[src/rtl/fetch_pc_unit.sv]
// Instruction-fetch stage: owns the fetch PC, issues one-cycle-latency
// instruction memory reads steered by the branch predictor, and queues the
// returned words with their prediction metadata for decode.
module fetch_pc_unit #(
    parameter logic [31:0] RESET_PC  = 32'h0000_0000,
    parameter int          BUF_DEPTH = 2
) (
    input  logic        clk,
    input  logic        rst_n,
    output logic [31:0] fetch_pc_o,
    input  logic [31:0] pred_pc_i,
    input  logic        pred_taken_i,
    input  logic        stall_bp_i,
    output logic        imem_req_o,
    output logic [31:0] imem_addr_o,
    input  logic [31:0] imem_rdata_i,
    input  logic        flush_i,
    input  logic [31:0] redirect_pc_i,
    output logic        valid_o,
    input  logic        ready_i,
    output logic [31:0] instr_o,
    output logic [31:0] pc_o,
    output logic        pred_taken_o,
    output logic [31:0] pred_target_o
);

    localparam int PTR_W = (BUF_DEPTH > 1) ? $clog2(BUF_DEPTH) : 1;
    localparam int CNT_W = PTR_W + 1;

    // Architectural fetch PC and the single outstanding memory request
    logic [31:0]      pc_q, pc_d;
    logic             inflight_q, inflight_d;
    logic [31:0]      inflight_pc_q, inflight_pc_d;
    logic             inflight_taken_q, inflight_taken_d;
    logic [31:0]      inflight_target_q, inflight_target_d;

    // Circular fetch buffer bookkeeping
    logic [CNT_W-1:0] count_q, count_d;
    logic [PTR_W-1:0] wr_ptr_q, wr_ptr_d;
    logic [PTR_W-1:0] rd_ptr_q, rd_ptr_d;

    logic [31:0]      buf_instr_q  [BUF_DEPTH];
    logic [31:0]      buf_pc_q     [BUF_DEPTH];
    logic             buf_taken_q  [BUF_DEPTH];
    logic [31:0]      buf_target_q [BUF_DEPTH];

    logic             pop;
    logic             push;
    logic             issue;
    logic [CNT_W:0]   occupancy;
    logic [31:0]      pred_aligned;
    logic [31:0]      redirect_aligned;

    // Masking keeps the full input word in use while forcing word alignment
    assign pred_aligned     = pred_pc_i & ~32'h3;
    assign redirect_aligned = redirect_pc_i & ~32'h3;

    // A flush hides the head immediately so decode never consumes wrong-path work
    assign valid_o = ~flush_i & (count_q != '0);
    assign pop     = valid_o & ready_i;
    assign push    = inflight_q & ~flush_i;

    // Slots that will be occupied after this cycle's pop, counting the
    // response still on its way back; issue only if one slot remains free
    assign occupancy = {1'b0, count_q} + (CNT_W+1)'(inflight_q) - (CNT_W+1)'(pop);
    assign issue     = rst_n & ~flush_i & ~stall_bp_i
                     & (occupancy < (CNT_W+1)'(BUF_DEPTH));

    assign imem_req_o  = issue;
    assign imem_addr_o = pc_q;
    assign fetch_pc_o  = pc_q;

    assign instr_o       = buf_instr_q[rd_ptr_q];
    assign pc_o          = buf_pc_q[rd_ptr_q];
    assign pred_taken_o  = buf_taken_q[rd_ptr_q];
    assign pred_target_o = buf_target_q[rd_ptr_q];

    // Next-state for PC, in-flight tracking and buffer pointers; flush wins
    always_comb begin
        pc_d              = pc_q;
        inflight_d        = 1'b0;
        inflight_pc_d     = inflight_pc_q;
        inflight_taken_d  = inflight_taken_q;
        inflight_target_d = inflight_target_q;
        count_d           = count_q;
        wr_ptr_d          = wr_ptr_q;
        rd_ptr_d          = rd_ptr_q;

        if (flush_i) begin
            pc_d     = redirect_aligned;
            count_d  = '0;
            wr_ptr_d = '0;
            rd_ptr_d = '0;
        end else begin
            if (issue) begin
                pc_d              = pred_aligned;
                inflight_d        = 1'b1;
                inflight_pc_d     = pc_q;
                inflight_taken_d  = pred_taken_i;
                inflight_target_d = pred_aligned;
            end
            if (push) begin
                wr_ptr_d = wr_ptr_q + PTR_W'(1);
            end
            if (pop) begin
                rd_ptr_d = rd_ptr_q + PTR_W'(1);
            end
            count_d = count_q + CNT_W'(push) - CNT_W'(pop);
        end
    end

    // Control state register
    always_ff @(posedge clk or negedge rst_n) begin
        if (!rst_n) begin
            pc_q              <= RESET_PC;
            inflight_q        <= 1'b0;
            inflight_pc_q     <= '0;
            inflight_taken_q  <= 1'b0;
            inflight_target_q <= '0;
            count_q           <= '0;
            wr_ptr_q          <= '0;
            rd_ptr_q          <= '0;
        end else begin
            pc_q              <= pc_d;
            inflight_q        <= inflight_d;
            inflight_pc_q     <= inflight_pc_d;
            inflight_taken_q  <= inflight_taken_d;
            inflight_target_q <= inflight_target_d;
            count_q           <= count_d;
            wr_ptr_q          <= wr_ptr_d;
            rd_ptr_q          <= rd_ptr_d;
        end
    end

    // Buffer entries are cleared on reset so the head outputs read zero
    for (genvar gi = 0; gi < BUF_DEPTH; gi++) begin : g_entry
        // Capture the returning instruction into the tail slot
        always_ff @(posedge clk or negedge rst_n) begin
            if (!rst_n) begin
                buf_instr_q[gi]  <= '0;
                buf_pc_q[gi]     <= '0;
                buf_taken_q[gi]  <= 1'b0;
                buf_target_q[gi] <= '0;
            end else if (push && (wr_ptr_q == PTR_W'(gi))) begin
                buf_instr_q[gi]  <= imem_rdata_i;
                buf_pc_q[gi]     <= inflight_pc_q;
                buf_taken_q[gi]  <= inflight_taken_q;
                buf_target_q[gi] <= inflight_target_q;
            end
        end
    end

endmodule

[config.mk]
export PLATFORM = ihp-sg13g2
export DESIGN_NAME = fetch_pc_unit
export DESIGN_NICKNAME = d
export VERILOG_FILES = /design/src/rtl/fetch_pc_unit.sv
export SDC_FILE = /design/constraint.sdc
export NUM_CORES = 1
export LEC_CHECK = 0
export ABC_CLOCK_PERIOD_IN_PS = 1060
export BUFFER_PORTS_ARGS = -buffer_cell sg13g2_buf_2
export CAP_MARGIN = 20
export CORE_MARGIN = 17
export CORE_UTILIZATION = 51
export CTS_BUF_LIST = sg13g2_buf_4 sg13g2_buf_8
export DETAILED_ROUTE_END_ITERATION = 7
export PLACE_DENSITY = 0.8
export SETUP_SLACK_MARGIN = 0.2
export SLEW_MARGIN = 20
export SYNTH_ARGS = -nofsm -noshare
export SYNTH_HDL_FRONTEND = slang
export SYNTH_SLANG_ARGS = --single-unit
[constraint.sdc]
create_clock -name clk -period 1.06 [get_ports clk]
set_clock_uncertainty 0.05 [all_clocks]
set_input_delay 0.212 -clock clk [delete_from_list [all_inputs] [get_ports clk]]
set_output_delay 0.212 -clock clk [all_outputs]
set_load 0.005 [all_outputs]
Word level (Yosys, flattened, before mapping)
Index checks and enable logic that the tools add are counted.

Register bits after elaboration: 290. Bits of input ports: 102. Output and inout port bits: 163. Word-level logic and storage cells: 62.

$add $sub $neg: 6. $lt $le $gt $ge: 2. Muxes and demuxes: 21. Bitwise logic cells: 10. Reduce and logical (&&, ||, !) cells: 7.

Operators by type and width (number): $mux W32 (11); $mux W1 (9); $reduce_bool A2 Y1 (4); $and A1 B1 Y1 (6); $add A2 B1 Y3 (1); $lt A3 B2 Y1 const B (1); $not A1 Y1 (3); $sub A3 B1 Y3 (1); $add A1 B1 Y1 const B (2); $add A2 B1 Y2 (1); $ge A2 B2 Y1 const B (1); $logic_and A1 B1 Y1 (2); $mux W2 (1); $not A1 Y2 (1); $reduce_and A2 Y1 (1); $sub A2 B1 Y2 (1).

Logic depth before layout (Yosys ltp)
Gate-level depths: netlist of the first run.

Depth in word-level cells: 8. Gate-level depth with buffers: 9.

Worst setup path before layout of the first run
Ideal clock, no wire load.

Kind: input -> register. From: input flush_i. To: register inflight_pc_q[31]. Library setup time: 0.122 ns. Arrival: 0.988 ns. Data required time: 0.888 ns. Slack: -0.100 ns. Stages on the path: 8. Path buffers: 3. Path through: buf_4 > nor2b_2 > mux2_1 > nand4_1 > buf_8 > inv_8 > buf_8 > mux2_1.

Word-level cells in the longest chain between the ends: 7. Elaborated cells between the ends (all ways): 9.

Ends and longest elaborated chain: start, declared (RTL line 17) `input logic flush_i,`; $not A1 Y1 (no line) (*); $and A1 B1 Y1 (RTL line 59) `assign valid_o = ~flush_i & (count_q != '0);`; $and A1 B1 Y1 (RTL line 60) `assign pop = valid_o & ready_i;`; $sub A3 B1 Y3 (RTL line 65) `assign occupancy = {1'b0, count_q} + (CNT_W+1)'(inflight_q) - (CNT_W+1)'(pop);`; $lt A3 B2 Y1 (RTL line 67) `& (occupancy < (CNT_W+1)'(BUF_DEPTH));`; $and A1 B1 Y1 (*) (RTL line 67); net imem_req_o (RTL line 14) `output logic imem_req_o,`; $reduce_and A2 Y1 (no line) (*); end signal, assigned (RTL line 126) `inflight_pc_q <= inflight_pc_d;`; end, declared (RTL line 33) `logic [31:0] inflight_pc_q, inflight_pc_d;`.

Mark *: on every way through the listed nets, which the timed path passes. The rest lies on a longest branch. A chain may end at the register's enable or synchronous reset.

Worst setup path in the final report of the first run
From: register count_q[0]. To: register count_q[1].

Word-level cells in the longest chain between the ends: 5. Elaborated cells between the ends (all ways): 6.

Ends and longest elaborated chain: start, declared (RTL line 38) `logic [CNT_W-1:0] count_q, count_d;`; start signal, assigned (RTL line 129) `count_q <= count_d;`; $reduce_bool A2 Y1 (RTL line 59); $and A1 B1 Y1 (RTL line 59); $and A1 B1 Y1 (RTL line 60); $sub A2 B1 Y2 (*) (RTL line 108) `count_d = count_q + CNT_W'(push) - CNT_W'(pop);`; $mux W2 (*) (RTL line 89) `if (flush_i) begin`; net count_d[1] (RTL line 38).

Marked as above.

==> results of run 1 <==
[state kept, by name (all words and copies together), names as in the netlist, 2 cells and up]
register / cells
inflight_pc_q: 30
inflight_target_q: 30
fetch_pc_o: 30
buf_target_q: 60
buf_taken_q: 2
count_q: 2
buf_pc_q: 60
buf_instr_q: 64
[worst reg2reg max path, stage by stage (launching register included)]
cell	delay, ps
sg13g2_dfrbpq_2	210
sg13g2_nand2b_1	90
sg13g2_buf_1	70
sg13g2_buf_1	70
sg13g2_buf_2	80
sg13g2_buf_2	70
sg13g2_buf_2	70
sg13g2_buf_2	70
sg13g2_buf_2	60
sg13g2_buf_1	60
sg13g2_buf_1	70
sg13g2_buf_1	70
sg13g2_buf_1	70
sg13g2_buf_2	70
sg13g2_a21oi_2	50
sg13g2_nor3_2	80
[final cells by class]
type | count | area [um^2] | area share
timing repair buffer | 469 | 7310 | 0.246
clock inverter | 1 | 18.1 | 0.000611
tie | 8 | 58.1 | 0.00196
inverter | 32 | 192 | 0.00648
sequential | 282 | 13900 | 0.467
clock buffer | 49 | 1160 | 0.0389
multi-input combinational | 457 | 7100 | 0.239
[routing by layer]
metal / vias up / GRT usage / wire, um
Metal2: 3737 / 0.240 / 24100
Metal1: 4107 / - / -
Metal3: 107 / 0.157 / 20000
Metal5: - / 0 / 0
Metal4: 0 / 0 / 775
[cell families (layout without fill, tap and decap cells)]
| group | count (synthesis) | after routing | share of synthesized area |
|---|---|---|---|
| other | 1 | 8 | 0.000329 |
| flip-flops | 282 | 282 | 0.627 |
| buffers and inverters | 125 | 551 | 0.0549 |
| multiplexers | 312 | 312 | 0.257 |
| AO/OA/AOI/OAI | 93 | 93 | 0.0407 |
| AND/OR/NAND/NOR | 49 | 49 | 0.0180 |
| XOR/XNOR | 3 | 3 | 0.00198 |
[through the flow]
step / hold WS (ps) / total power, mW
6_report: 76.7 / 28.3
5_1_grt: 40.7 / 29.2
4_1_cts: 51.8 / 28.2
3_5_place_dp: 237 / 22.0
3_3_place_gp: 234 / 21.8
2_1_floorplan: 222 / 20.0
[how the worst max path moves through the flow]
| stage | start | endpoint | slack (ps) |
|---|---|---|---|
| 2_1_floorplan | flush_i | fetch_pc_o[21]$_DFFE_PN0P_ | -40 |
| 3_3_place_gp | ready_i | fetch_pc_o[12]$_DFFE_PN0P_ | -220 |
| 3_5_place_dp | ready_i | fetch_pc_o[13]$_DFFE_PN0P_ | -250 |
| 4_1_cts | rd_ptr_q$_DFFE_PN0P_ | pc_o[27] | -290 |
| 5_1_grt | count_q[0]$_DFF_PN0_ | count_q[1]$_DFF_PN0_ | -450 |
| 6_report | count_q[0]$_DFF_PN0_ | count_q[1]$_DFF_PN0_ | -400 |
[repair_timing]
action                     in CTS  in global routing
cloned                          0                  0
setup endpoints to repair     409                435
setup buffers                  45                  6
pin swaps                      13                  7
resized for setup             185                 64
[cells in the mapped netlist (2+ instances only)]
library cell and count:
sg13g2_buf_2 13, sg13g2_mux2_1 312, sg13g2_inv_1 31, sg13g2_nor2_1 6, sg13g2_a21oi_1 3, sg13g2_buf_16 2
sg13g2_o21ai_1 60, sg13g2_a22oi_1 30, sg13g2_nor2b_1 2, sg13g2_buf_8 9, sg13g2_buf_4 14, sg13g2_buf_1 55
sg13g2_xnor2_1 2, sg13g2_nand2_1 33, sg13g2_dfrbpq_1 282
[power breakdown]
| part | total (mW) | switching, mW | internal (mW) |
|---|---|---|---|
| clock | 6.02 | 2.60 | 3.42 |
| sequential | 18.0 | 0.854 | 17.2 |
| combinational | 4.19 | 1.53 | 2.66 |
| total | 28.3 | 4.98 | 23.3 |
==> results.md, run 1 <==
- Dividing the detail-routed wire length by the instance count gives 34.6 um.
- The path with the worst hold slack has its endpoint at fetch_pc_o[31]$_DFFE_PN0P_.
- Input and output buffers added on the ports amount to 252.
- The maximum level of the CTS H-tree is 3.
- The number of nets with antenna violations after detailed routing is 0.
- In this run the critical register-to-register path is captured at count_q[1]$_DFF_PN0_.
- The number of max-slew violations in the final report was 0.
- The master of the slowest instance on the critical path is sg13g2_dfrbpq_2.
- The transition at the pin with the smallest max-transition slack is 235 ps.
- The total global-route track usage is 0.0972.
- Setup violations remaining at the end of the flow were counted as 362.
- The count of max-cap constraint violations is 0.
- The area inside the core boundary is 0.0423 mm^2.
- For the worst flop-to-flop path, the logic depth is 15.
- After layout, the minimum clock period comes to 1460 ps.
- Adding up every negative setup slack in the final design gives -47670 ps.
- Derived from the worst setup path, the maximum achievable clock frequency is 687 MHz.
- The kind of end point of the critical path is a flop.
- After legalization and detailed placement, the total HPWL measured 32500 um.
- The x dimension of the die is 242 um.
- The number of nets at the end of the flow is 1397.
- Of the available clock period, the critical path in the final layout requires 1.37.
- The post-route cell area is 0.0297 mm^2.
- Once layout is complete, the cells apart from fillers number 1298.
- The I/O pin count is 265.
- The final layout contains routed wiring with a total length of 44900 um.
- The number of storage elements in the synthesis netlist is 282.
- For the worst setup path, the data required time is 1160 ps.
- The fraction of final layout cells sized beyond drive strength 1 is 0.394.
- The flow ran to the end, but the final reports show violations.
- The congestion estimate from routability-driven global placement came to 0.585.
- The relative area change from synthesis to final layout is 34.7%.
- The worst setup path is launched from a flop.
- On the worst path, the slowest cell contributes a delay of 210 ps.
- The count of placed standard cells including taps is 1197.
- sg13g2_dfrbpq_1 takes more of the synthesized area than any other cell.
- The fraction of the yosys area taken by sequential cells is 0.627.
- The cell sitting at the root of the clock tree is a sg13g2_buf_8.
- The worst-case IR drop observed on VDD is 9.29 mV.
- Counting the fill cells in the layout gives 1618.
- The signal on the critical path passes through nand2b_1, buf_1, buf_1, buf_2, buf_2, buf_2, buf_2, buf_2, buf_1, buf_1, buf_1, buf_1, buf_2, a21oi_2, nor3_2.
- The hold path depth is 3.
- The number of distinct library cell variants in the gate-level netlist after synthesis is 26.
- The number of global-route vias before repair is 8736.
- After detailed routing, the number of vias per cell comes to 6.13.
- The initial antenna violation count came to 0.
- Entering global routing, the biggest net connects 9 pins.
- The residual DRC count is 0.
- Together, buffers and inverters on the worst path number 12.
- The number of CTS-inserted buffers is 45.
- The die height is 242 um.
- At the placement stage, the worst setup path has a slack of -253 ps.
- The reported leakage power is 1130 nW.
- The max-fanout violation count is 0.
- After the first detailed-routing iteration, the DRC count stood at 385.
- In this run the register-to-register setup slack is -400 ps.
- The final reports fail on negative setup slack.
- Setup repair after global routing could not meet its margin everywhere.
- The path type of the worst setup path is reg2reg.
- Row generation in the floorplan step produced 54 rows.
- After clock tree synthesis, the clock-pin slew on the worst setup and hold paths is 30 ps.
- The number of cells produced by synthesis is 865.
- The largest fanout of any net on the critical path is 3.
- Dividing total power by cell area gives a power density of 952 mW/mm^2.
- The top cell types in the final layout, fill and taps aside, are 310 x sg13g2_mux2_1, 292 x sg13g2_buf_2, 262 x sg13g2_dfrbpq_1, 99 x sg13g2_buf_8, 67 x sg13g2_buf_16.
- Setup slack on the critical path of the routed design comes to -395 ps.
- The initial standard-cell utilization of the core is 0.520.
- The count of inserted tapcells is 0.
- The count of antenna diodes in the layout is 0.
- In this run the tightest slew margin relative to its limit is 0.906.
- The leftover overflow at the end of global routing is 0.
- The clock sink total is 282.
- The global-route wire length before repair is 65800 um.
- The dominant register cell in the synthesized netlist is sg13g2_dfrbpq_1.
- The post-synthesis instance area is 0.0220 mm^2.
- Before antenna repair, the detailed router went through 4 iterations.
- At the worst endpoint, the arrival time is 1560 ps.
- The clock insertion delay at the later pin of the skew report is 290 ps.
- The startpoint identified for the worst register-to-register timing path is count_q[0]$_DFF_PN0_.
- Ranked by total cell area, the synthesized netlist is headed by sg13g2_dfrbpq_1 63%, sg13g2_mux2_1 26%, sg13g2_o21ai_1 2.5%.
- For this run, the number of Yosys warnings is 1.
- The floorplan step defined a die boundary enclosing 0.0585 mm^2.
- TritonCTS built the clock tree.
- The path length in cells of the critical path is 15.
- For this design, the CTS-stage hold fixing added 0 buffers.
- The total placed instance area is 0.0256 mm^2.
- The path type of the worst min-delay path is in2reg.
- Grouping stages by cell kind, the critical path spends the most delay in buffers and inverters.
- The startpoint identified for the worst hold timing path is redirect_pc_i[31].
- The buffer levels on the longest clock path is 3.
- The library cell used most frequently in the layout, excluding fill and tap cells, is sg13g2_mux2_1.
- The top-area cell type share of the netlist area is 0.627.
- The synthesized area per cell is 25.5 um^2.
- The utilization after layout is 0.701.
- The final route contains 7951 vias.
- The final hold violation count is 0.
No activity file was read; power rests on OpenSTA's default activity.
==> inputs of run 2 (changes only) <==
--- a/config.mk
+++ b/config.mk
@@ -11,6 +11,7 @@
 export CORE_MARGIN = 17
 export CORE_UTILIZATION = 51
 export CTS_BUF_LIST = sg13g2_buf_4 sg13g2_buf_8
+export CTS_CLUSTER_SIZE = 6
 export DETAILED_ROUTE_END_ITERATION = 7
 export PLACE_DENSITY = 0.8
 export SETUP_SLACK_MARGIN = 0.2
@@ -18,3 +19,4 @@
 export SYNTH_ARGS = -nofsm -noshare
 export SYNTH_HDL_FRONTEND = slang
 export SYNTH_SLANG_ARGS = --single-unit
+export TNS_END_PERCENT = 20
==> run 2 against run 1 <==
Effect of this change:
- the run still ends with negative setup slack unresolved
- via count down 2.5%
- global-route usage about the same
- clock power up 11%
- cell count down 1.5%
- critical path depth unchanged
- core utilization down 2.8 points
- routed wire length down 1.2%
- maximum frequency up 0.35%
- sequential share of layout area up 2.0 points
- combinational power down 3%
- register-to-register slack about the same
- final area down 3.9%
- critical endpoint unchanged
==> results.md, run 2 (synthesized netlist as in run 1, its figures left out) <==
- The pre-CTS worst setup slack is -348 ps.
- TritonCTS built the clock tree.
- The largest fanout of any net on the critical path is 3.
- The initial utilization of the core area, before any placement, comes to 0.520.
- The area of the die is 0.0585 mm^2.
- Setup repair after global routing could not meet its margin everywhere.
- The count of TritonRoute iterations in the first routing pass is 4.
- The global routing stage identified its most utilized layer as Metal2.
- The Metal4 demand-to-capacity share in global routing is 0.000597.
- By instance count, the cell type seen most on the critical path is sg13g2_buf_1.
- STA classifies the critical path startpoint as a flop.
- The later pin in the worst-skew pair is clocked with a latency of 280 ps.
- The count of nets left with antenna violations once routing finished came out at 0.
- For this run, design rule violations remaining after detail routing come to 0.
- Ranked by flip-flop count, first place goes to buf_instr_q.
- The register with the most flip-flops in the layout has 64 of them.
- Of the total power, the share spent switching nets is 0.176.
- In this run, the number of DRC markers left after iteration 0 of detailed routing was 393.
- The cell-internal power is 23.7 mW.
- The post-layout minimum cycle time is 1450 ps.
- The floorplan has 54 rows.
- In the final routing, the length of wire on Metal2 measures 22800 um.
- The Metal4 wirelength from detailed routing is 1030 um.
- Across all setup checks in the final design, the least slack found is -390 ps.
- Measured against its own limit, the worst slew margin works out to 0.914.
- The largest individual stage delay along the critical path comes from the cell sg13g2_dfrbpq_2.
- During tapcell insertion the tool placed 0 well taps.
- After routing, the total negative slack on setup checks comes to -53360 ps.
- The tree is rooted in a sg13g2_buf_8.
- In the global route stage, Metal3 resource usage came out at 0.161.
- Relative to the synthesized area, the layout overhead comes to 29.4%.
- The utilization after layout is 0.674.
- The fraction of final layout cells sized beyond drive strength 1 is 0.385.
- The number of port buffers is 252.
- Summing all flip-flop and latch instances after layout gives 0.0139 mm^2.
- At the pin with the least slew margin, the transition time is 216 ps.
- The share of total power dissipated in sequential elements is 0.627.
- The flow ran to the end, but the final reports show violations.
- The count of max-cap constraint violations is 0.
- The detail-routed net length per standard cell is 34.7 um.
- The number of max-slew violations in the final report is 0.
- The most common cell after layout, fill and taps aside is sg13g2_mux2_1.
- For the worst setup path, the data arrival time is 1560 ps.
- Detailed placement ended at an HPWL of 33900 um.
- The switching power is 5.06 mW.
- The library cells used most frequently in the layout, excluding fill and tap cells, are 312 x sg13g2_mux2_1, 293 x sg13g2_buf_2, 251 x sg13g2_dfrbpq_1, 109 x sg13g2_buf_8, 60 x sg13g2_o21ai_1.
- The initial antenna violation count came to 0.
- The via count is 7756.
- The die height is 242 um.
- Timing would allow up to 689 MHz.
- 0 antenna diodes ended up in the layout.
- No sink is reached through more buffers than the 3 on the longest clock path.
- In this run, CTS created clock tree buffers numbering 56.
- After clock tree synthesis, the flow added hold-fix buffers numbering 0.
- The max-fanout violation count is 0.
- The number of filler instances in the final layout is 1777.
- The maximum level of the CTS H-tree is 3.
- The clock sink total is 282.
- The critical path is of the reg2reg type.
- For this design the static power due to leakage is 1150 nW.
- In the final layout, the multi-input gates occupy 0.00703 mm^2.
- The maximum number of pins on one net before global-route repair is 9.
- The number of nets at the end of the flow is 1381.
- The largest registers in the layout are buf_instr_q: 64 flops, buf_pc_q: 60 flops, buf_target_q: 60 flops.
- In the global route stage, overall resource usage came out at 0.0975.
- The number of global-route vias before repair is 8671.
- The total length of routed Metal3 wires is 20500 um.
- The checks that failed: negative setup slack.
- Of the available clock period, the critical path in the final layout requires 1.37.
- The first global-routing pass estimated 65700 um of wire.
- Hold timing on the final database bottoms out at a slack of 69.9 ps.
- Global routing finished with a remaining overflow of 0.
- Setup violations remaining at the end of the flow were counted as 363.
- The clock group share of total power is 0.231.
- In the global route stage, Metal2 resource usage came out at 0.235.
- VDD sags by at most 10.5 mV.
- The via-per-instance ratio is 6.07.
- The total area inside the core boundary comes to 0.0423 mm^2.
- The data required time at the worst endpoint is 1170 ps.
- Summing all placed instances gives a cell area of 0.0257 mm^2.
- The wire length after detailed routing is 44300 um.
- The number of cells in the finished layout apart from fillers is 1278.
- After clock tree synthesis, the clock-pin slew on the worst setup and hold paths is 30 ps.
- The post-route cell area is 0.0285 mm^2.
- The final hold violation count came to 0.
- The count of placed standard cells including taps is 1196.
- The number of buffers and inverters on the critical path is 12.
- The worst setup path is captured at a flop.
- The path type of the worst min-delay path is in2reg.
- The x dimension of the die is 242 um.
- The share of total power dissipated in combinational logic is 0.142.
- Power spread over the standard cell area amounts to 1010 mW/mm^2.
- Grouping stages by cell kind, the critical path spends the most delay in buffers and inverters.
- The largest stage delay on the critical path is 190 ps.
- Power comes to 28.8 mW.
- The last weighted congestion value of the routability-driven placer is 0.597.
- The signal on the critical path passes through nand2b_1, buf_1, buf_1, buf_1, buf_1, buf_1, buf_1, buf_1, buf_1, buf_1, buf_1, buf_2, buf_2, a21oi_2, nor3_2.
- In this run the count of I/O pins placed on the die edge is 265.
run 2: what timing repair did:
| action | in CTS | in global routing |
|---|---|---|
| setup buffers | 22 | 3 |
| endpoints found under the hold margin | 0 | 0 |
| endpoints found under the setup margin | 431 | 447 |
| pin swaps | 5 | 4 |
| resized for setup | 85 | 61 |
| cloned | 0 | 0 |
run 2: layer usage:
metal	up-vias	share of wire
Metal3	95	0.46
Metal5	-	0
Metal2	3566	0.51
Metal4	0	0.023
Metal1	4095	-
run 2: power by group through the flow:
stage | clock network, mW | logic (mW) | registers [mW]
after floorplan | 0 | 2.08 | 17.8
after global placement | 0 | 3.85 | 18.1
after detailed placement | 0 | 3.92 | 18.1
after CTS | 6.70 | 4.05 | 18.0
after global routing | 7.10 | 4.46 | 18.2
final | 6.66 | 4.08 | 18.1
run 2: worst register-to-register path, stage by stage, from the launching register on:
cell	delay, ps
sg13g2_dfrbpq_2	190
sg13g2_nand2b_1	90
sg13g2_buf_1	80
sg13g2_buf_1	70
sg13g2_buf_1	70
sg13g2_buf_1	70
sg13g2_buf_1	70
sg13g2_buf_1	70
sg13g2_buf_1	70
sg13g2_buf_1	70
sg13g2_buf_1	70
sg13g2_buf_1	60
sg13g2_buf_2	70
sg13g2_buf_2	70
sg13g2_a21oi_2	60
sg13g2_nor3_2	90
run 2: path summary, 6_finish.rpt:
kind                            cells after the start                          start  slack (ps)                             to
worst min-delay path                                2                   pred_taken_i          70   inflight_taken_q$_DFFE_PN0P_
worst max register to register                     15           count_q[0]$_DFF_PN0_        -390           count_q[1]$_DFF_PN0_
min in group asynchronous                           3                          rst_n         330  inflight_pc_q[13]$_DFFE_PN0P_
worst min register to register                      2  inflight_pc_q[15]$_DFFE_PN0P_         240  inflight_pc_q[15]$_DFFE_PN0P_
worst max-delay path                               15           count_q[0]$_DFF_PN0_        -390           count_q[1]$_DFF_PN0_
max in group asynchronous                           6                          rst_n         220      fetch_pc_o[6]$_DFFE_PN0P_
run 2: area by class of cell:
type                    count  area share
flip-flops and latches    282       0.486
multi-input cells         457       0.246
repair buffers            442       0.211
clock buffers              57      0.0471
inverters                  32     0.00719
tie cells                   8     0.00204
==> inputs of run 3 (changes only) <==
--- a/config.mk
+++ b/config.mk
@@ -5,15 +5,15 @@
 export SDC_FILE = /design/constraint.sdc
 export NUM_CORES = 1
 export LEC_CHECK = 0
-export ABC_CLOCK_PERIOD_IN_PS = 1060
+export ABC_CLOCK_PERIOD_IN_PS = 1400
 export BUFFER_PORTS_ARGS = -buffer_cell sg13g2_buf_2
 export CAP_MARGIN = 20
 export CORE_MARGIN = 17
-export CORE_UTILIZATION = 51
+export CORE_UTILIZATION = 55
 export CTS_BUF_LIST = sg13g2_buf_4 sg13g2_buf_8
 export CTS_CLUSTER_SIZE = 6
 export DETAILED_ROUTE_END_ITERATION = 7
-export PLACE_DENSITY = 0.8
+export PLACE_DENSITY = 0.82
 export SETUP_SLACK_MARGIN = 0.2
 export SLEW_MARGIN = 20
 export SYNTH_ARGS = -nofsm -noshare
==> constraint.sdc (replaced) <==
create_clock -name clk -period 1.4 [get_ports clk]
set_clock_uncertainty 0.05 [all_clocks]
set_input_delay 0.28 -clock clk [delete_from_list [all_inputs] [get_ports clk]]
set_output_delay 0.28 -clock clk [all_outputs]
set_load 0.005 [all_outputs]
==> run 3 against run 2 <==
Effect of this change:
- the run now ends clean
- non-clock buffer count decreased by 21
- cell count decreased by 1.6%
- clock power decreased by 25%
- die area decreased by 6.3%
- via count decreased by 1.1%
- combinational power decreased by 28%
- global-route usage about the same
- sequential cell count unchanged
- final area decreased by 5.4%
- setup slack improved by 450 ps
- core utilization increased by 1.4 points
- critical path type is now reg2out
- critical endpoint is now instr_o[5]
- largest cell class unchanged
==> results.md, run 3 (synthesized netlist as in run 1, its figures left out) <==
- The buffer levels on the longest clock path is 3.
- The final worst-path setup slack is 57.3 ps.
- The critical path crosses 5 cells after its start point.
- The transition at the pin with the smallest max-transition slack is 265 ps.
- The relative area change from synthesis to final layout is 22.5%.
- The final hold violation count came to 0.
- Across the run, the number of max-cap violations was 0.
- Using the TritonRoute via totals, the vias-per-cell ratio works out to 6.10.
- In this run the critical register-to-register path is captured at fetch_pc_o[28]$_DFFE_PN0P_.
- After clock tree synthesis, the flow added hold-fix buffers numbering 0.
- The reported leakage power is 1010 nW.
- The top register by number of flip-flops is buf_instr_q.
- After clock tree synthesis, the clock-pin slew on the worst setup and hold paths is 30 ps.
- The startpoint identified for the worst register-to-register timing path is count_q[0]$_DFF_PN0_.
- Excluding fillers, the count of instances in the completed layout stands at 1257.
- The pre-CTS worst setup slack is -189 ps.
- The number of port buffers is 252.
- The TritonCTS clock tree is built.
- In the layout the commonest cells are 312 x sg13g2_mux2_1, 280 x sg13g2_buf_2, 278 x sg13g2_dfrbpq_1, 89 x sg13g2_buf_1, 85 x sg13g2_buf_8.
- The residual DRC count is 0.
- The critical path data arrival time is 1010 ps.
- The path type of the worst setup path is reg2out.
- The I/O pin count is 265.
- The path type of the worst min-delay path is in2reg.
- The kind of end point of the critical path is an output pin.
- The floorplan step set the die width to 234 um.
- The number of global-route vias before repair is 8296.
- The count of inserted tapcells is 0.
- Entering global routing, the biggest net connects 9 pins.
- The startpoint type of the worst setup path is a flop.
- The worst setup path endpoint is instr_o[5].
- Of the available clock period, the critical path in the final layout requires 0.959.
- Headroom to the max-slew limit came out at 0.894.
- For this run, the slowest stage of the critical path takes 220 ps.
- In this run the worst path has a maximum fanout of 7.
- The clock sink total is 282.
- In this run the power density over the cells is 798 mW/mm^2.
- Once placement finished, the instance area stood at 0.0250 mm^2.
- The count of antenna diodes in the layout is 0.
- The floorplan has 52 rows.
- The initial antenna violation count was 0.
- In the final layout, the registers with the most flip-flops are buf_instr_q: 64 flops, buf_pc_q: 60 flops, buf_target_q: 60 flops.
- The maximum level of the CTS H-tree is 3.
- The clock insertion delay at the later pin of the skew report is 280 ps.
- The routed design could run at a clock period as short as 1340 ps.
- Leaving out fill and tap cells, the most frequent cell in the layout is sg13g2_mux2_1.
- After detailed placement, the design holds a cell count of 1186.
- The maximum ir drop on the vdd rail is 11.6 mV.
- Setup repair after global routing could not meet its margin everywhere.
- The total global-route track usage is 0.0970.
- In this run the register-to-register setup slack is 110 ps.
- The max-fanout violation count is 0.
- Routability-driven placement finished with a final weighted congestion of 0.598.
- The area inside the core boundary is 0.0392 mm^2.
- In this run the worst setup path begins at rd_ptr_q$_DFFE_PN0P_.
- Once layout is done, the placed cells without fillers occupy 0.0270 mm^2.
- The die height is 234 um.
- The critical path goes through buf_8, buf_16, buf_1, mux2_1, buf_2.
- In the final design database the tool counted 1360 nets.
- The detail-routed net length per standard cell is 33.0 um.
- For the worst flop-to-flop path, the logic depth is 8.
- The kind of cell adding the most delay to the critical path is buffers and inverters.
- TritonCTS created 56 clock buffers.
- The count of buffering cells on the critical path with inverters included is 4.
- The via count is 7673.
- The first-iteration detailed-routing DRC count is 423.
- The die covers 0.0548 mm^2.
- The master of the slowest instance on the critical path is sg13g2_dfrbpq_2.
- The detail route stage leaves a number of antenna-violating nets equal to 0.
- The flip-flop count of the largest register, all copies and words added is 64.
- The placed wire-length estimate after detailed placement is 32200 um.
- The first TritonRoute pass finished after 4 iterations.
- The data required time at the worst endpoint is 1070 ps.
- The utilization after layout is 0.687.
- The number of setup violations in the final report is 0.
- The number of max-slew violations in the final report was 0.
- The flow ran to the end, and the final reports show no timing, DRC or antenna violations.
- The highest clock rate is 745 MHz.
- The fraction of final layout cells sized beyond drive strength 1 is 0.317.
- The routed design has 41400 um of wire.
- The global-route wire length before repair is 61800 um.
- The initial standard-cell utilization of the core is 0.561.
- The sum of internal, switching and leakage power is 21.5 mW.
- The buffer type at the clock tree root is sg13g2_buf_8.
- The leftover overflow at the end of global routing is 0.
## run 3: worst reg2reg max path, stage by stage (launching register included)
cell             delay, ps
sg13g2_dfrbpq_2        210
sg13g2_nand2_1          50
sg13g2_mux2_1          120
sg13g2_nand4_1          50
sg13g2_buf_1           100
sg13g2_buf_8            90
sg13g2_nand2b_2        220
sg13g2_buf_8           160
sg13g2_o21ai_1         110
## run 3: power breakdown
part | switching (mW) | internal [mW] | total [mW]
clock network | 2.01 | 2.99 | 5.00
logic | 1.11 | 1.81 | 2.92
registers | 0.610 | 13.0 | 13.6
## run 3: how the worst min path moves through the flow
stage,startpoint,to,slack (ps),cells after the start
6_report,imem_rdata_i[24],buf_instr_q[56]$_DFFE_PN0P_,140,2
5_1_grt,imem_rdata_i[23],buf_instr_q[23]$_DFFE_PN0P_,110,2
4_1_cts,imem_rdata_i[28],buf_instr_q[28]$_DFFE_PN0P_,120,2
3_5_place_dp,inflight_pc_q[28]$_DFFE_PN0P_,inflight_pc_q[28]$_DFFE_PN0P_,240,2
3_3_place_gp,inflight_pc_q[17]$_DFFE_PN0P_,inflight_pc_q[17]$_DFFE_PN0P_,230,2
2_1_floorplan,inflight_pc_q[11]$_DFFE_PN0P_,inflight_pc_q[11]$_DFFE_PN0P_,220,2
## run 3: per-stage QoR
stage	hold WS [ps]	TNS (ps)
after CTS	120	0
after floorplan	222	0
final	144	0
after global routing	114	-211
after detailed placement	241	-1310
after global placement	234	0
## run 3: repair_timing
item,CTS,global route
setup buffers,8,6
setup endpoints to repair,136,273
gates resized for setup,28,47
pin swaps,1,25
## run 3: cell type report
cell class              instances  area, um^2
fillers                      1619       12300
tie cells                       8        58.1
clock buffers                  57        1340
repair buffers                421        4570
flip-flops and latches        282       13800
inverters                      32         187
multi-input cells             457        7010
## run 3: layer usage
metal	wire length, um	up-vias	track usage	share of wire
Metal5	0	-	0	0
Metal4	876	0	0.00246	0.021
Metal3	18000	128	0.153	0.44
Metal2	22500	3504	0.243	0.54
Metal1	-	4041	-	-
